--- src/rtl/trig_pulse_queue.sv ---
// trig_pulse_queue: counts trigger pulses and reissues them downstream with valid/ready and a programmable gap.
// Optional build macro TRIG_PULSE_QUEUE_STATS_EN enables the saturating dropped-pulse counter.
module trig_pulse_queue #(
    parameter int DEPTH_BITS = 4,
    parameter int GAP_BITS   = 4
) (
    input  logic                  clock,
    input  logic                  reset_n,
    input  logic                  pulse_i,
    input  logic                  clear_i,
    input  logic [GAP_BITS-1:0]   spacing_i,
    input  logic                  out_ready,
    output logic                  out_valid,
    output logic [DEPTH_BITS-1:0] pending,
    output logic                  overflow,
    output logic [7:0]            dropped_cnt
);
    typedef enum logic [1:0] {IDLE = 2'd0, ISSUE = 2'd1, GAP = 2'd2} state_t;

    state_t                r_state, w_state_nxt;
    logic [DEPTH_BITS-1:0] r_pending, w_pending_nxt;
    logic [GAP_BITS-1:0]   r_gap, w_gap_nxt;
    logic                  r_overflow;
    logic                  w_accept, w_full, w_keep, w_drop;

    assign w_accept = (r_state == ISSUE) & out_ready;
    assign w_full   = &r_pending;
    assign w_keep   = pulse_i & (~w_full | w_accept);
    assign w_drop   = pulse_i & w_full & ~w_accept;

    // queue depth: a kept pulse and an accept in the same cycle cancel out
    always_comb begin
        w_pending_nxt = r_pending;
        if (w_keep && !w_accept)
            w_pending_nxt = r_pending + 1'b1;
        else if (w_accept && !w_keep && |r_pending)
            w_pending_nxt = r_pending - 1'b1;
    end

    // issue sequencing: wait for work, hold valid until accepted, then idle for the sampled gap
    always_comb begin
        w_state_nxt = r_state;
        w_gap_nxt   = r_gap;
        case (r_state)
            IDLE: w_state_nxt = |r_pending ? ISSUE : IDLE;
            ISSUE: begin
                if (w_accept) begin
                    if (|spacing_i) begin
                        w_state_nxt = GAP;
                        w_gap_nxt   = spacing_i;
                    end else begin
                        w_state_nxt = |w_pending_nxt ? ISSUE : IDLE;
                    end
                end
            end
            GAP: begin
                if (r_gap <= GAP_BITS'(1)) begin
                    w_state_nxt = |w_pending_nxt ? ISSUE : IDLE;
                    w_gap_nxt   = '0;
                end else begin
                    w_gap_nxt = r_gap - 1'b1;
                end
            end
            default: begin
                w_state_nxt = IDLE;
                w_gap_nxt   = '0;
            end
        endcase
    end

    // state, depth, gap and sticky overflow registers; clear wins over everything
    always_ff @(posedge clock or negedge reset_n) begin
        if (!reset_n) begin
            r_state    <= IDLE;
            r_pending  <= '0;
            r_gap      <= '0;
            r_overflow <= 1'b0;
        end else if (clear_i) begin
            r_state    <= IDLE;
            r_pending  <= '0;
            r_gap      <= '0;
            r_overflow <= 1'b0;
        end else begin
            r_state    <= w_state_nxt;
            r_pending  <= w_pending_nxt;
            r_gap      <= w_gap_nxt;
            r_overflow <= r_overflow | w_drop;
        end
    end

`ifdef TRIG_PULSE_QUEUE_STATS_EN
    logic [7:0] r_dropped;

    // saturating count of pulses lost to a full queue
    always_ff @(posedge clock or negedge reset_n) begin
        if (!reset_n)
            r_dropped <= 8'd0;
        else if (clear_i)
            r_dropped <= 8'd0;
        else if (w_drop && r_dropped != 8'hFF)
            r_dropped <= r_dropped + 8'd1;
    end

    assign dropped_cnt = r_dropped;
`else
    assign dropped_cnt = 8'd0;
`endif

    assign out_valid = (r_state == ISSUE);
    assign pending   = r_pending;
    assign overflow  = r_overflow;
endmodule
--- config.mk ---
export PLATFORM = asap7
export DESIGN_NAME = trig_pulse_queue
export DESIGN_NICKNAME = d
export VERILOG_FILES = /design/src/rtl/trig_pulse_queue.sv
export SDC_FILE = /design/constraint.sdc
export NUM_CORES = 1
export LEC_CHECK = 0
export BUFFER_PORTS_ARGS = -buffer_cell BUFx4_ASAP7_75t_R
export CAP_MARGIN = 20
export CORE_UTILIZATION = 45
export CORNER = BC
export DETAILED_ROUTE_END_ITERATION = 16
export MAX_ROUTING_LAYER = M5
export PLACE_DENSITY = 0.68
export SLEW_MARGIN = 10
export SYNTH_ARGS = -nofsm -noshare
export SYNTH_HDL_FRONTEND = slang
export SYNTH_SLANG_ARGS = --single-unit
export TNS_END_PERCENT = 30
--- constraint.sdc ---
# times in ps, capacitances in fF
create_clock -name clock -period 400 [get_ports clock]
set_input_delay 60 -clock clock [delete_from_list [all_inputs] [get_ports clock]]
set_output_delay 60 -clock clock [all_outputs]
set_load 1 [all_outputs]
-- After elaboration in Yosys (flattened, before gate mapping)
Index checks and enable logic that the tools add are counted.
- equal/unequal tests: 6
- reduce and logical (&&, ||, !) cells: 12
- add/subtract/negate cells: 3
- muxes and demuxes: 16
- order comparisons: 1
- bitwise logic cells: 8
- operators by type and width (kind ; count):
    4-bit 2-to-1 mux ; 7
    4-bit case mux with 3 select lines ; 1
    4-bit OR reduction ; 3
    2-bit 2-to-1 mux ; 4
    4-bit by 1-bit subtractor with 4-bit output (second input constant) ; 2
    3-bit by 2-bit inequality test with 1-bit output (second input constant) ; 2
    2-bit case mux with 3 select lines ; 1
    4-bit by 1-bit adder with 4-bit output (second input constant) ; 1
    1-bit bitwise AND ; 4
    4-bit by 1-bit <= comparator with 1-bit output (second input constant) ; 1
    4-bit AND reduction ; 1
    1-bit logical AND ; 3
    1-bit 2-to-1 mux ; 3
    3-bit inequality test (second input constant) ; 1
    3-bit AND reduction ; 1
    2-bit by 1-bit equality test with 1-bit output (second input constant) ; 1
    2-bit equality test (second input constant) ; 1
    1-bit logical NOT ; 2
    2-bit logical NOT ; 1
    2-bit inequality test (second input constant) ; 1
    1-bit inverter ; 2
    1-bit bitwise OR ; 2
    2-bit AND reduction ; 1
- word-level logic and storage cells: 50
- bits in registers: 11
- input port bits: 9
- output and inout bits: 14

-- Logic depth before layout (Yosys ltp)
Gate-level depths: netlist of the first run.
- depth in word-level cells: 15
- depth in mapped cells: 6
- depth with buffers taken out: 5

-- Worst setup path after synthesis of the first run
Ideal clock, no wire load.
- path type: input-to-reg
- from: input out_ready
- to: register r_pending[2] (netlist: pending[2])
- library setup time: 15.4 ps
- slack: 214.0 ps
- buffers on the path: 1
- required time: 384.6 ps
- arrival time: 170.6 ps
- cell stages on the path: 6
- path through: BUFx6f > INVx3 > OR5x1 > OR2x6 > OA211x2 > AOI211x1
- word-level cells in the longest chain between the ends: 9
- elaborated cells on any way between the ends: 11
- those cells by class: mux: 3; bitwise: 3; reduce/logical: 5
- ends and longest elaborated chain (item ; line ; text):
    start: declaration ; 12 ; input logic out_ready,
    1-bit bitwise AND (*) ; 26 ; assign w_accept = (r_state == ISSUE) & out_ready;
    1-bit bitwise OR ; 28 ; assign w_keep = pulse_i & (~w_full | w_accept);
    1-bit bitwise AND ; 28 ;
    1-bit logical NOT ; 36 ; else if (w_accept && !w_keep && |r_pending)
    1-bit logical AND (2 in a row) ; 36 ;
    4-bit 2-to-1 mux ; 36 ;
    4-bit 2-to-1 mux (*) ; 34 ; if (w_keep && !w_accept)
    4-bit 2-to-1 mux (*) ; 78 ; end else if (clear_i) begin
    end signal: assignment ; 85 ; r_pending <= w_pending_nxt;
    end: declaration ; 21 ; logic [DEPTH_BITS-1:0] r_pending, w_pending_nxt;
Every way passes the cells marked *; elsewhere a longest branch is shown, timed or not.
A chain may end at the register's enable or synchronous reset.

-- Final worst setup path of the first run
- from: register r_pending[3] (netlist: pending[3])
- to: output pending[3]
- RTL lines (item ; line ; text):
    end: declaration ; 14 ; output logic [DEPTH_BITS-1:0] pending,
No word-level cell between the ends.

==> impl_metrics.toml, run 1 <==
[clocking]
cts_buffers = 3
h-tree-depth = 1
clk_latency_ps = 30
ctsResizeCount = 0
cts_tree = "done"
cts-root-buf = "BUFx2"
clockBufferDepth = 2
cts_setup_buffers = 0
cts_hold_buffers = 0
clkTransAtPathRegs_ps = 15
cts.sinks = 11

[yosys]
synth_warnings = 1
synth-seq-area-share = 0.328
synth_top_area_share = 0.328
syn_avg_cell_area_um2 = 0.126
ys_ff_latch = 11
synthTopCellsByArea = "DFFASRHQNx1 33%, BUFx2 6.3%, AO21x1 4.8%"
synth_top_area_cell = "DFFASRHQNx1"
synthCells = 101
synthDistinctLibCells = 33
syn_area_um2 = 12.7

[routing]
via_per_inst = 6.08
drc = 0
drtIter0Drc = 42
post_drt_wl_per_cell_um = 1.43
ant_nets = 0
vias = 972
routed_wl_um = 229
first_pass_iters = 3

[worst_setup_path]
startpoint_type = "flip-flop"
crit_arrival_ps = 147
cp.required_ps = 340
path_max_fanout = 9
rr_startpoint = "pending[0]$_DFF_PN0_"
end_kind = "primary output"
cp-startpoint = "pending[3]$_DFF_PN0_"
worst-setup-path-type = "flip-flop to primary output"

[timing]
whs_ps = 28.3
fin_crit_sh = 0.517
min_period_ps = 207
tightest_slew_ps = 72.3
rsz0062_at_grt = "no"
slew_violations = 0
slew_headroom = 0.774
fin_tns_setup_ps = 0
setup_violations = 0
fin_skew_ps = 1.90
fmaxAchievable_mhz = 4830
finalHoldViolCount = 0

[cells_and_area]
diodes = 0
fill_cells = 164
multi_input_area_um2 = 6.31
seqCellArea_um2 = 4.17
utilization = 0.556
design_area_um2 = 14.9
layout-area-overhead-vs-synth_pct = 17.4
drive_above_1_share = 0.287
nets = 132

[placed_design]
gp_congestion = 0.517
placed_cell_area_um2 = 14.6
port_buffers = 14
dp_hpwl_um = 182

[power_and_ir_drop]
ir_worst_vdd_uv = 2930
intPower_w = 0.0000643
clkPwrFrac = 0.263
p_seq_frac = 0.358
power_frac_comb = 0.379
switchingPower_w = 0.0000392
p_leak_nw = 7.10
sw_frac_of_total = 0.378
power_density_nw_per_um2 = 6930

[min_path]
min_path_type = "input pin to async pin"

[global_routing]
grtUsagem3 = 0.102
grt_pass1_wl_um = 379
grt_max_degree = 13
grt_usage = 0.0749
grt_busiest_layer = "M2"
grt_pass1_vias = 898
gr-usage-m2 = 0.130
grt_remaining_overflow = 0
globalRoutem4Util = 0.0211

[run_status]
outcome = "complete, no violations"

[floorplanning]
die-area_um2 = 53.5
row_count = 19
ios = 23
die_w_um = 7.32
dieHeight_um = 7.32
initial_core_util = 0.473
core_region_area_um2 = 26.9

[job]
maxCapViolCount = 0
[flip-flops by register name (all words and copies together) (netlist names)]
register / flops
pending: 4
r_gap: 4
r_state: 2
overflow: 1
[power groups by stage]
stage / Combinational [W] / Clock [W] / Sequential (W)
2_1_floorplan: 0.0000356 / 0 / 0.0000352
3_3_place_gp: 0.0000390 / 0 / 0.0000377
3_5_place_dp: 0.0000391 / 0 / 0.0000377
4_1_cts: 0.0000392 / 0.0000277 / 0.0000370
5_1_grt: 0.0000411 / 0.0000292 / 0.0000374
6_report: 0.0000393 / 0.0000272 / 0.0000371
[cells in the final DEF (no fill, tap or decap), drive strengths merged, types with 4 or more instances in the layout]
cell type,n
AND3,6
AO21,7
BUF,18
DFFASRHQN,11
OA211,4
INV,16
TIEHI,11
NAND2,4
OR3,5
TIELO,8
[layer usage]
layer	vias up	routed length (um)	share of wire
M1	374	-	-
M2	518	92	0.40
M3	63	103	0.45
M4	17	19	0.083
M5	0	14	0.061
M6	0	0	0
M7	-	0	0
[final cells by class]
cell class	count	area share
repair buffers	14	0.0957
inverters	16	0.0527
tie cells	19	0.0557
clock buffers	4	0.0195
well taps	38	0.0742
multi-input cells	58	0.423
flip-flops and latches	11	0.279
[per-stage QoR]
stage	instances	setup WS, ps	total power (W)
finish	160	193	0.000104
global route	160	189	0.000108
CTS	160	194	0.000104
detailed placement	156	201	0.0000768
global placement	156	201	0.0000768
floorplan	118	214	0.0000708
[cell families after synthesis]
| kind of cell | share of synthesized area |
|---|---|
| and+or+nand+nor | 0.214 |
| DFF | 0.328 |
| AOI/OAI and AO/OA | 0.282 |
| buffers and inverters | 0.169 |
| other | 0.00688 |
[cells in the mapped netlist]
library cell,instances
AO21x1,7
OA211x2,4
OA33x2,1
NAND2x1,4
BUFx2,11
AO22x1,2
OR2x6,1
AND4x2,1
AOI211x1,1
AO31x2,1
AND5x1,1
OR4x2,1
OAI22x1,2
TIEHIx1,1
NOR2x1,2
OAI21x1,3
INVx2,2
AOI21x1,3
OA21x2,2
DFFASRHQNx1,11
AO221x1,1
TIELOx1,1
INVx3,2
OR5x1,2
AND2x2,2
BUFx6f,2
BUFx12f,1
AND4x1,2
AO32x1,3
AND3x1,6
INVx1,12
OR3x1,5
OR4x1,1
[path summary, 6_finish.rpt]
check / cells past startpoint / end / slack (ps)
max: 2 / pending[3] / 193
min: 1 / r_gap[1]$_DFFE_PN0P_ / 28
max reg2reg: 5 / pending[2]$_DFF_PN0_ / 207
min reg2reg: 1 / overflow$_DFF_PN0_ / 40
max in group asynchronous: 1 / pending[0]$_DFF_PN0_ / 359
min in group clock: 1 / overflow$_DFF_PN0_ / 40
[critical path, cell delays in order (launching register included)]
cell         delay, ps
DFFASRHQNx1         63
INVx1               27
BUFx4               25
No activity file was read; power rests on OpenSTA's default activity.
==> run 2, diff against run 1 <==
--- a/config.mk
+++ b/config.mk
@@ -11,7 +11,7 @@
 export CORNER = BC
 export DETAILED_ROUTE_END_ITERATION = 16
 export MAX_ROUTING_LAYER = M5
-export PLACE_DENSITY = 0.68
+export PLACE_DENSITY = 0.7
 export SLEW_MARGIN = 10
 export SYNTH_ARGS = -nofsm -noshare
 export SYNTH_HDL_FRONTEND = slang
==> constraint.sdc (replaced) <==
# times in ps, capacitances in fF
create_clock -name clock -period 175 [get_ports clock]
set_input_delay 26.25 -clock clock [delete_from_list [all_inputs] [get_ports clock]]
set_output_delay 26.25 -clock clock [all_outputs]
set_load 1 [all_outputs]
==> impl_metrics.toml, run 2 (synthesis results as in run 1) <==
[worst_setup_path]
rr_startpoint = "r_state[1]$_DFFE_PN0P_"
path_max_fanout = 5
slowest_delay_ps = 55
end_kind = "flip-flop"
slowest_stage = "DFFASRHQNx1"
startpoint_type = "flip-flop"
crit_arrival_ps = 193
cp-startpoint = "r_state[1]$_DFFE_PN0P_"
r2r_end = "r_state[0]$_DFFE_PN0P_"
cp.required_ps = 193
worst-setup-path-type = "flip-flop to flip-flop"
crit_chain = "BUFx3 > AO31x2 > OA211x2 > OA33x2 > OAI22x1"
endpoint = "r_state[0]$_DFFE_PN0P_"
ff2ff_setup_slack_ps = -0.5
r2r_cells = 5

[cells_and_area]
nets = 146
final_cells = 174
drive_above_1_share = 0.368
utilization = 0.603
layout-area-overhead-vs-synth_pct = 27.4
final_common_cell = "BUFx4"
diodes = 0
fill_cells = 150
layout_common_cells = "14 x BUFx4, 13 x BUFx3, 12 x INVx1, 11 x DFFASRHQNx1, 11 x TIEHIx1"

[run_status]
outcome = "finished, violations left"
violations = "negative setup slack"

[clocking]
cts-root-buf = "BUFx2"
cts_tree = "done"
clockBufferDepth = 2
clk_latency_ps = 30
cts.sinks = 11
h-tree-depth = 1
clkTransAtPathRegs_ps = 16
cts_buffers = 3

[routing]
ant_nets = 0
via_per_inst = 5.92
vias = 1030
drc = 0
drtIter0Drc = 26
routed_wl_um = 244
post_drt_wl_per_cell_um = 1.40
first_pass_iters = 2

[timing]
setup_violations = 1
fin_crit_sh = 1.00
tightest_slew_ps = 36.8
finalHoldViolCount = 0
slew_violations = 0
fin_tns_setup_ps = -0.540
slew_headroom = 0.885
fmaxAchievable_mhz = 5700
min_period_ps = 176
fin_skew_ps = 1.85
rsz0062_at_grt = "yes"
finalWorstSetupSlack_ps = -0.540

[power_and_ir_drop]
p_leak_nw = 8.78
p_seq_frac = 0.308
sw_frac_of_total = 0.376
intPower_w = 0.000157
ir_worst_vdd_uv = 7050
clkPwrFrac = 0.250
totalPowerFinal_w = 0.000252
switchingPower_w = 0.0000947
power_frac_comb = 0.442
power_density_nw_per_um2 = 15600

[job]
maxCapViolCount = 0

[placed_design]
port_buffers = 14
gp_congestion = 0.522
dp_cells = 167
post-place-ws_ps = 1.51
dp_hpwl_um = 193

[floorplanning]
initial_core_util = 0.473
dieHeight_um = 7.32
die_w_um = 7.32
row_count = 19
ios = 23
die-area_um2 = 53.5
core_region_area_um2 = 26.9

[global_routing]
grt_pass1_vias = 958
grt_max_degree = 12
grt_usage = 0.0784
grt_pass1_wl_um = 410
grt_remaining_overflow = 0

[min_path]
min_path_type = "input pin to async pin"
## run 2: area by class of cell
cell class	instances	area, um2	share of cell area
Tap cell	38	1.11	0.0684
Timing Repair Buffer	28	2.64	0.163
Clock buffer	4	0.292	0.0180
Tie cell	19	0.831	0.0513
Multi-Input combinational cell	58	6.37	0.393
Sequential cell	11	4.17	0.257
Inverter	16	0.787	0.0486
## run 2: how the worst min path moves through the flow
stage / to / slack (ps)
3_3_place_gp: r_gap[1]$_DFFE_PN0P_ / 36
4_1_cts: r_gap[1]$_DFFE_PN0P_ / 6
3_5_place_dp: r_gap[1]$_DFFE_PN0P_ / 36
6_report: r_gap[1]$_DFFE_PN0P_ / 6
2_1_floorplan: overflow$_DFF_PN0_ / 9
5_1_grt: r_gap[3]$_DFFE_PN0P_ / 5
## run 2: critical path, delay by kind of cell, from the launching register on
| family | cells | cell delay [ps] |
|---|---|---|
| AOI/OAI and AO/OA | 4 | 87 |
| DFF | 1 | 55 |
| buffers and inverters | 1 | 21 |
## run 2: per-layer routing
metal / vias up / wire [um] / track usage
M1: 402 / - / -
M2: 551 / 97 / 0.142
M3: 61 / 116 / 0.114
M4: 16 / 19 / 0.0227
M5: 0 / 10 / 0.0150
M6: 0 / 0 / -
M7: - / 0 / -
## run 2: metrics by stage
stage | instance area (um2) | hold WS, ps
2_1_floorplan | 13.5 | 9.35
3_3_place_gp | 15.6 | 35.9
3_5_place_dp | 15.6 | 35.9
4_1_cts | 16.1 | 5.86
5_1_grt | 16.2 | 5.21
6_report | 16.2 | 5.85
## run 2: power by group through the flow
stage               clock network [W]  registers (W)  logic [W]
floorplan                           0      0.0000805  0.0000813
global placement                    0      0.0000791   0.000106
detailed placement                  0      0.0000794   0.000107
CTS                         0.0000649      0.0000775   0.000110
global route                0.0000677      0.0000781   0.000116
finish                      0.0000630      0.0000776   0.000111
## run 2: what timing repair did
| action | in CTS | in global routing |
|---|---|---|
| setup buffers | 2 | 0 |
| hold endpoints to repair | 11 | 0 |
| hold buffers | 1 | 0 |
| resized for setup | 0 | 1 |
| endpoints found under the setup margin | 1 | 5 |
| pin swaps | 1 | 2 |
==> run 3, diff against run 2 <==
--- a/config.mk
+++ b/config.mk
@@ -11,9 +11,8 @@
 export CORNER = BC
 export DETAILED_ROUTE_END_ITERATION = 16
 export MAX_ROUTING_LAYER = M5
-export PLACE_DENSITY = 0.7
+export PLACE_DENSITY = 0.72
 export SLEW_MARGIN = 10
 export SYNTH_ARGS = -nofsm -noshare
 export SYNTH_HDL_FRONTEND = slang
 export SYNTH_SLANG_ARGS = --single-unit
-export TNS_END_PERCENT = 30
==> impl_metrics.toml, run 3 (synthesis results as in run 1) <==
[run_status]
outcome = "complete, no violations"

[worst_setup_path]
cpLargestDelayFamily = "flip-flops"
crit_arrival_ps = 190
cp.required_ps = 193
startpoint_type = "flip-flop"
path_buf_inv = 2
crit_chain = "INVx3 > OR5x1 > BUFx3 > OAI22x1 > AO21x1 > OA21x2"
cp-startpoint = "r_state[1]$_DFFE_PN0P_"
rr_startpoint = "r_state[1]$_DFFE_PN0P_"
slowest_stage = "DFFASRHQNx1"
slowest_delay_ps = 59
worst-setup-path-type = "flip-flop to flip-flop"
end_kind = "flip-flop"
path_max_fanout = 5

[cells_and_area]
seqCellArea_um2 = 4.17
final_common_cell = "BUFx4"
final_cells = 174
layout_common_cells = "14 x BUFx4, 13 x BUFx3, 12 x INVx1, 11 x DFFASRHQNx1, 11 x TIEHIx1"
design_area_um2 = 16.2
fill_cells = 166
layout-area-overhead-vs-synth_pct = 27.4
diodes = 0
nets = 146
drive_above_1_share = 0.360
multi_input_area_um2 = 6.37

[power_and_ir_drop]
totalPowerFinal_w = 0.000255
power_density_nw_per_um2 = 15800
switchingPower_w = 0.0000965
power_frac_comb = 0.446
p_leak_nw = 8.88
ir_worst_vdd_uv = 6530
sw_frac_of_total = 0.378
p_seq_frac = 0.301
clkPwrFrac = 0.253
intPower_w = 0.000159

[clocking]
cts-root-buf = "BUFx2"
h-tree-depth = 1
clockBufferDepth = 2
cts_buffers = 3
clkTransAtPathRegs_ps = 17
clk_latency_ps = 30
cts_tree = "done"
cts.sinks = 11

[timing]
fin_skew_ps = 2.04
fin_tns_setup_ps = 0
fin_crit_sh = 0.983
slew_violations = 0
slew_headroom = 0.859
setup_violations = 0
finalWorstSetupSlack_ps = 3.06
fmaxAchievable_mhz = 5820
min_period_ps = 172
tightest_slew_ps = 45.1
finalHoldViolCount = 0
rsz0062_at_grt = "yes"

[floorplanning]
dieHeight_um = 7.32
row_count = 19
ios = 23
die_w_um = 7.32
initial_core_util = 0.473
core_region_area_um2 = 26.9
die-area_um2 = 53.5

[routing]
vias = 1064
ant_nets = 0
via_per_inst = 6.11
routed_wl_um = 266
first_pass_iters = 3
post_drt_wl_per_cell_um = 1.53
drc = 0
drtIter0Drc = 39

[global_routing]
grt_pass1_vias = 1002
grt_max_degree = 12
grt_remaining_overflow = 0
grt_usage = 0.0869
grt_pass1_wl_um = 438

[job]
maxCapViolCount = 0

[placed_design]
placed_cell_area_um2 = 15.5
gp_congestion = 0.504
dp_cells = 166
post-place-ws_ps = 0.0952
dp_hpwl_um = 206
port_buffers = 14

[min_path]
min_path_type = "input pin to async pin"
run 3: changes by cell type in the layout (fill, tap and decap cells not counted):
| cell | before | now |
|---|---|---|
| AND2x4 | 0 | 1 |
| NOR2x1 | 1 | 2 |
| NOR2x2 | 1 | 0 |
| AND2x2 | 2 | 1 |
run 3: path summary, 6_finish.rpt:
check	cells after the start	slack, ps	end
setup / recovery	6	3	pending[1]$_DFF_PN0_
hold / removal	2	5	pending[1]$_DFF_PN0_
setup reg to reg	6	3	pending[1]$_DFF_PN0_
hold reg to reg	1	40	overflow$_DFF_PN0_
max in group asynchronous	2	157	r_state[0]$_DFFE_PN0P_
min in group clock	2	8	pending[3]$_DFF_PN0_
run 3: power groups by stage:
stage               sequential [W]  clock [W]  combinational, W
global route             0.0000774  0.0000682          0.000118
detailed placement       0.0000786          0          0.000107
floorplan                0.0000805          0         0.0000813
finish                   0.0000769  0.0000645          0.000114
global placement         0.0000782          0          0.000106
CTS                      0.0000769  0.0000648          0.000109
run 3: final cells by class:
| class | instances | share of cell area |
|---|---|---|
| Multi-Input combinational cell | 58 | 0.393 |
| Sequential cell | 11 | 0.257 |
| Tie cell | 19 | 0.0513 |
| Timing Repair Buffer | 28 | 0.163 |
| Tap cell | 38 | 0.0684 |
| Clock buffer | 4 | 0.0180 |
| Inverter | 16 | 0.0486 |
run 3: timing repair:
item / 4_1_cts / 5_1_grt
pin swaps: 1 / 3
gates resized for setup: 0 / 1
setup buffers: 1 / 2
endpoints found under the setup margin: 1 / 4
endpoints found under the hold margin: 11 / 0
hold buffers: 1 / 0
run 3: layer usage:
metal / track usage / wire (um)
M5: 0.0399 / 20
M2: 0.139 / 98
M7: - / 0
M4: 0.0203 / 17
M6: - / 0
M3: 0.128 / 129
run 3: per-stage QoR:
stage               hold WS, ps   util
detailed placement         35.9  0.577
global route               4.58  0.603
global placement           35.8  0.577
floorplan                  9.35      -
CTS                        5.76  0.594
finish                     5.11  0.603
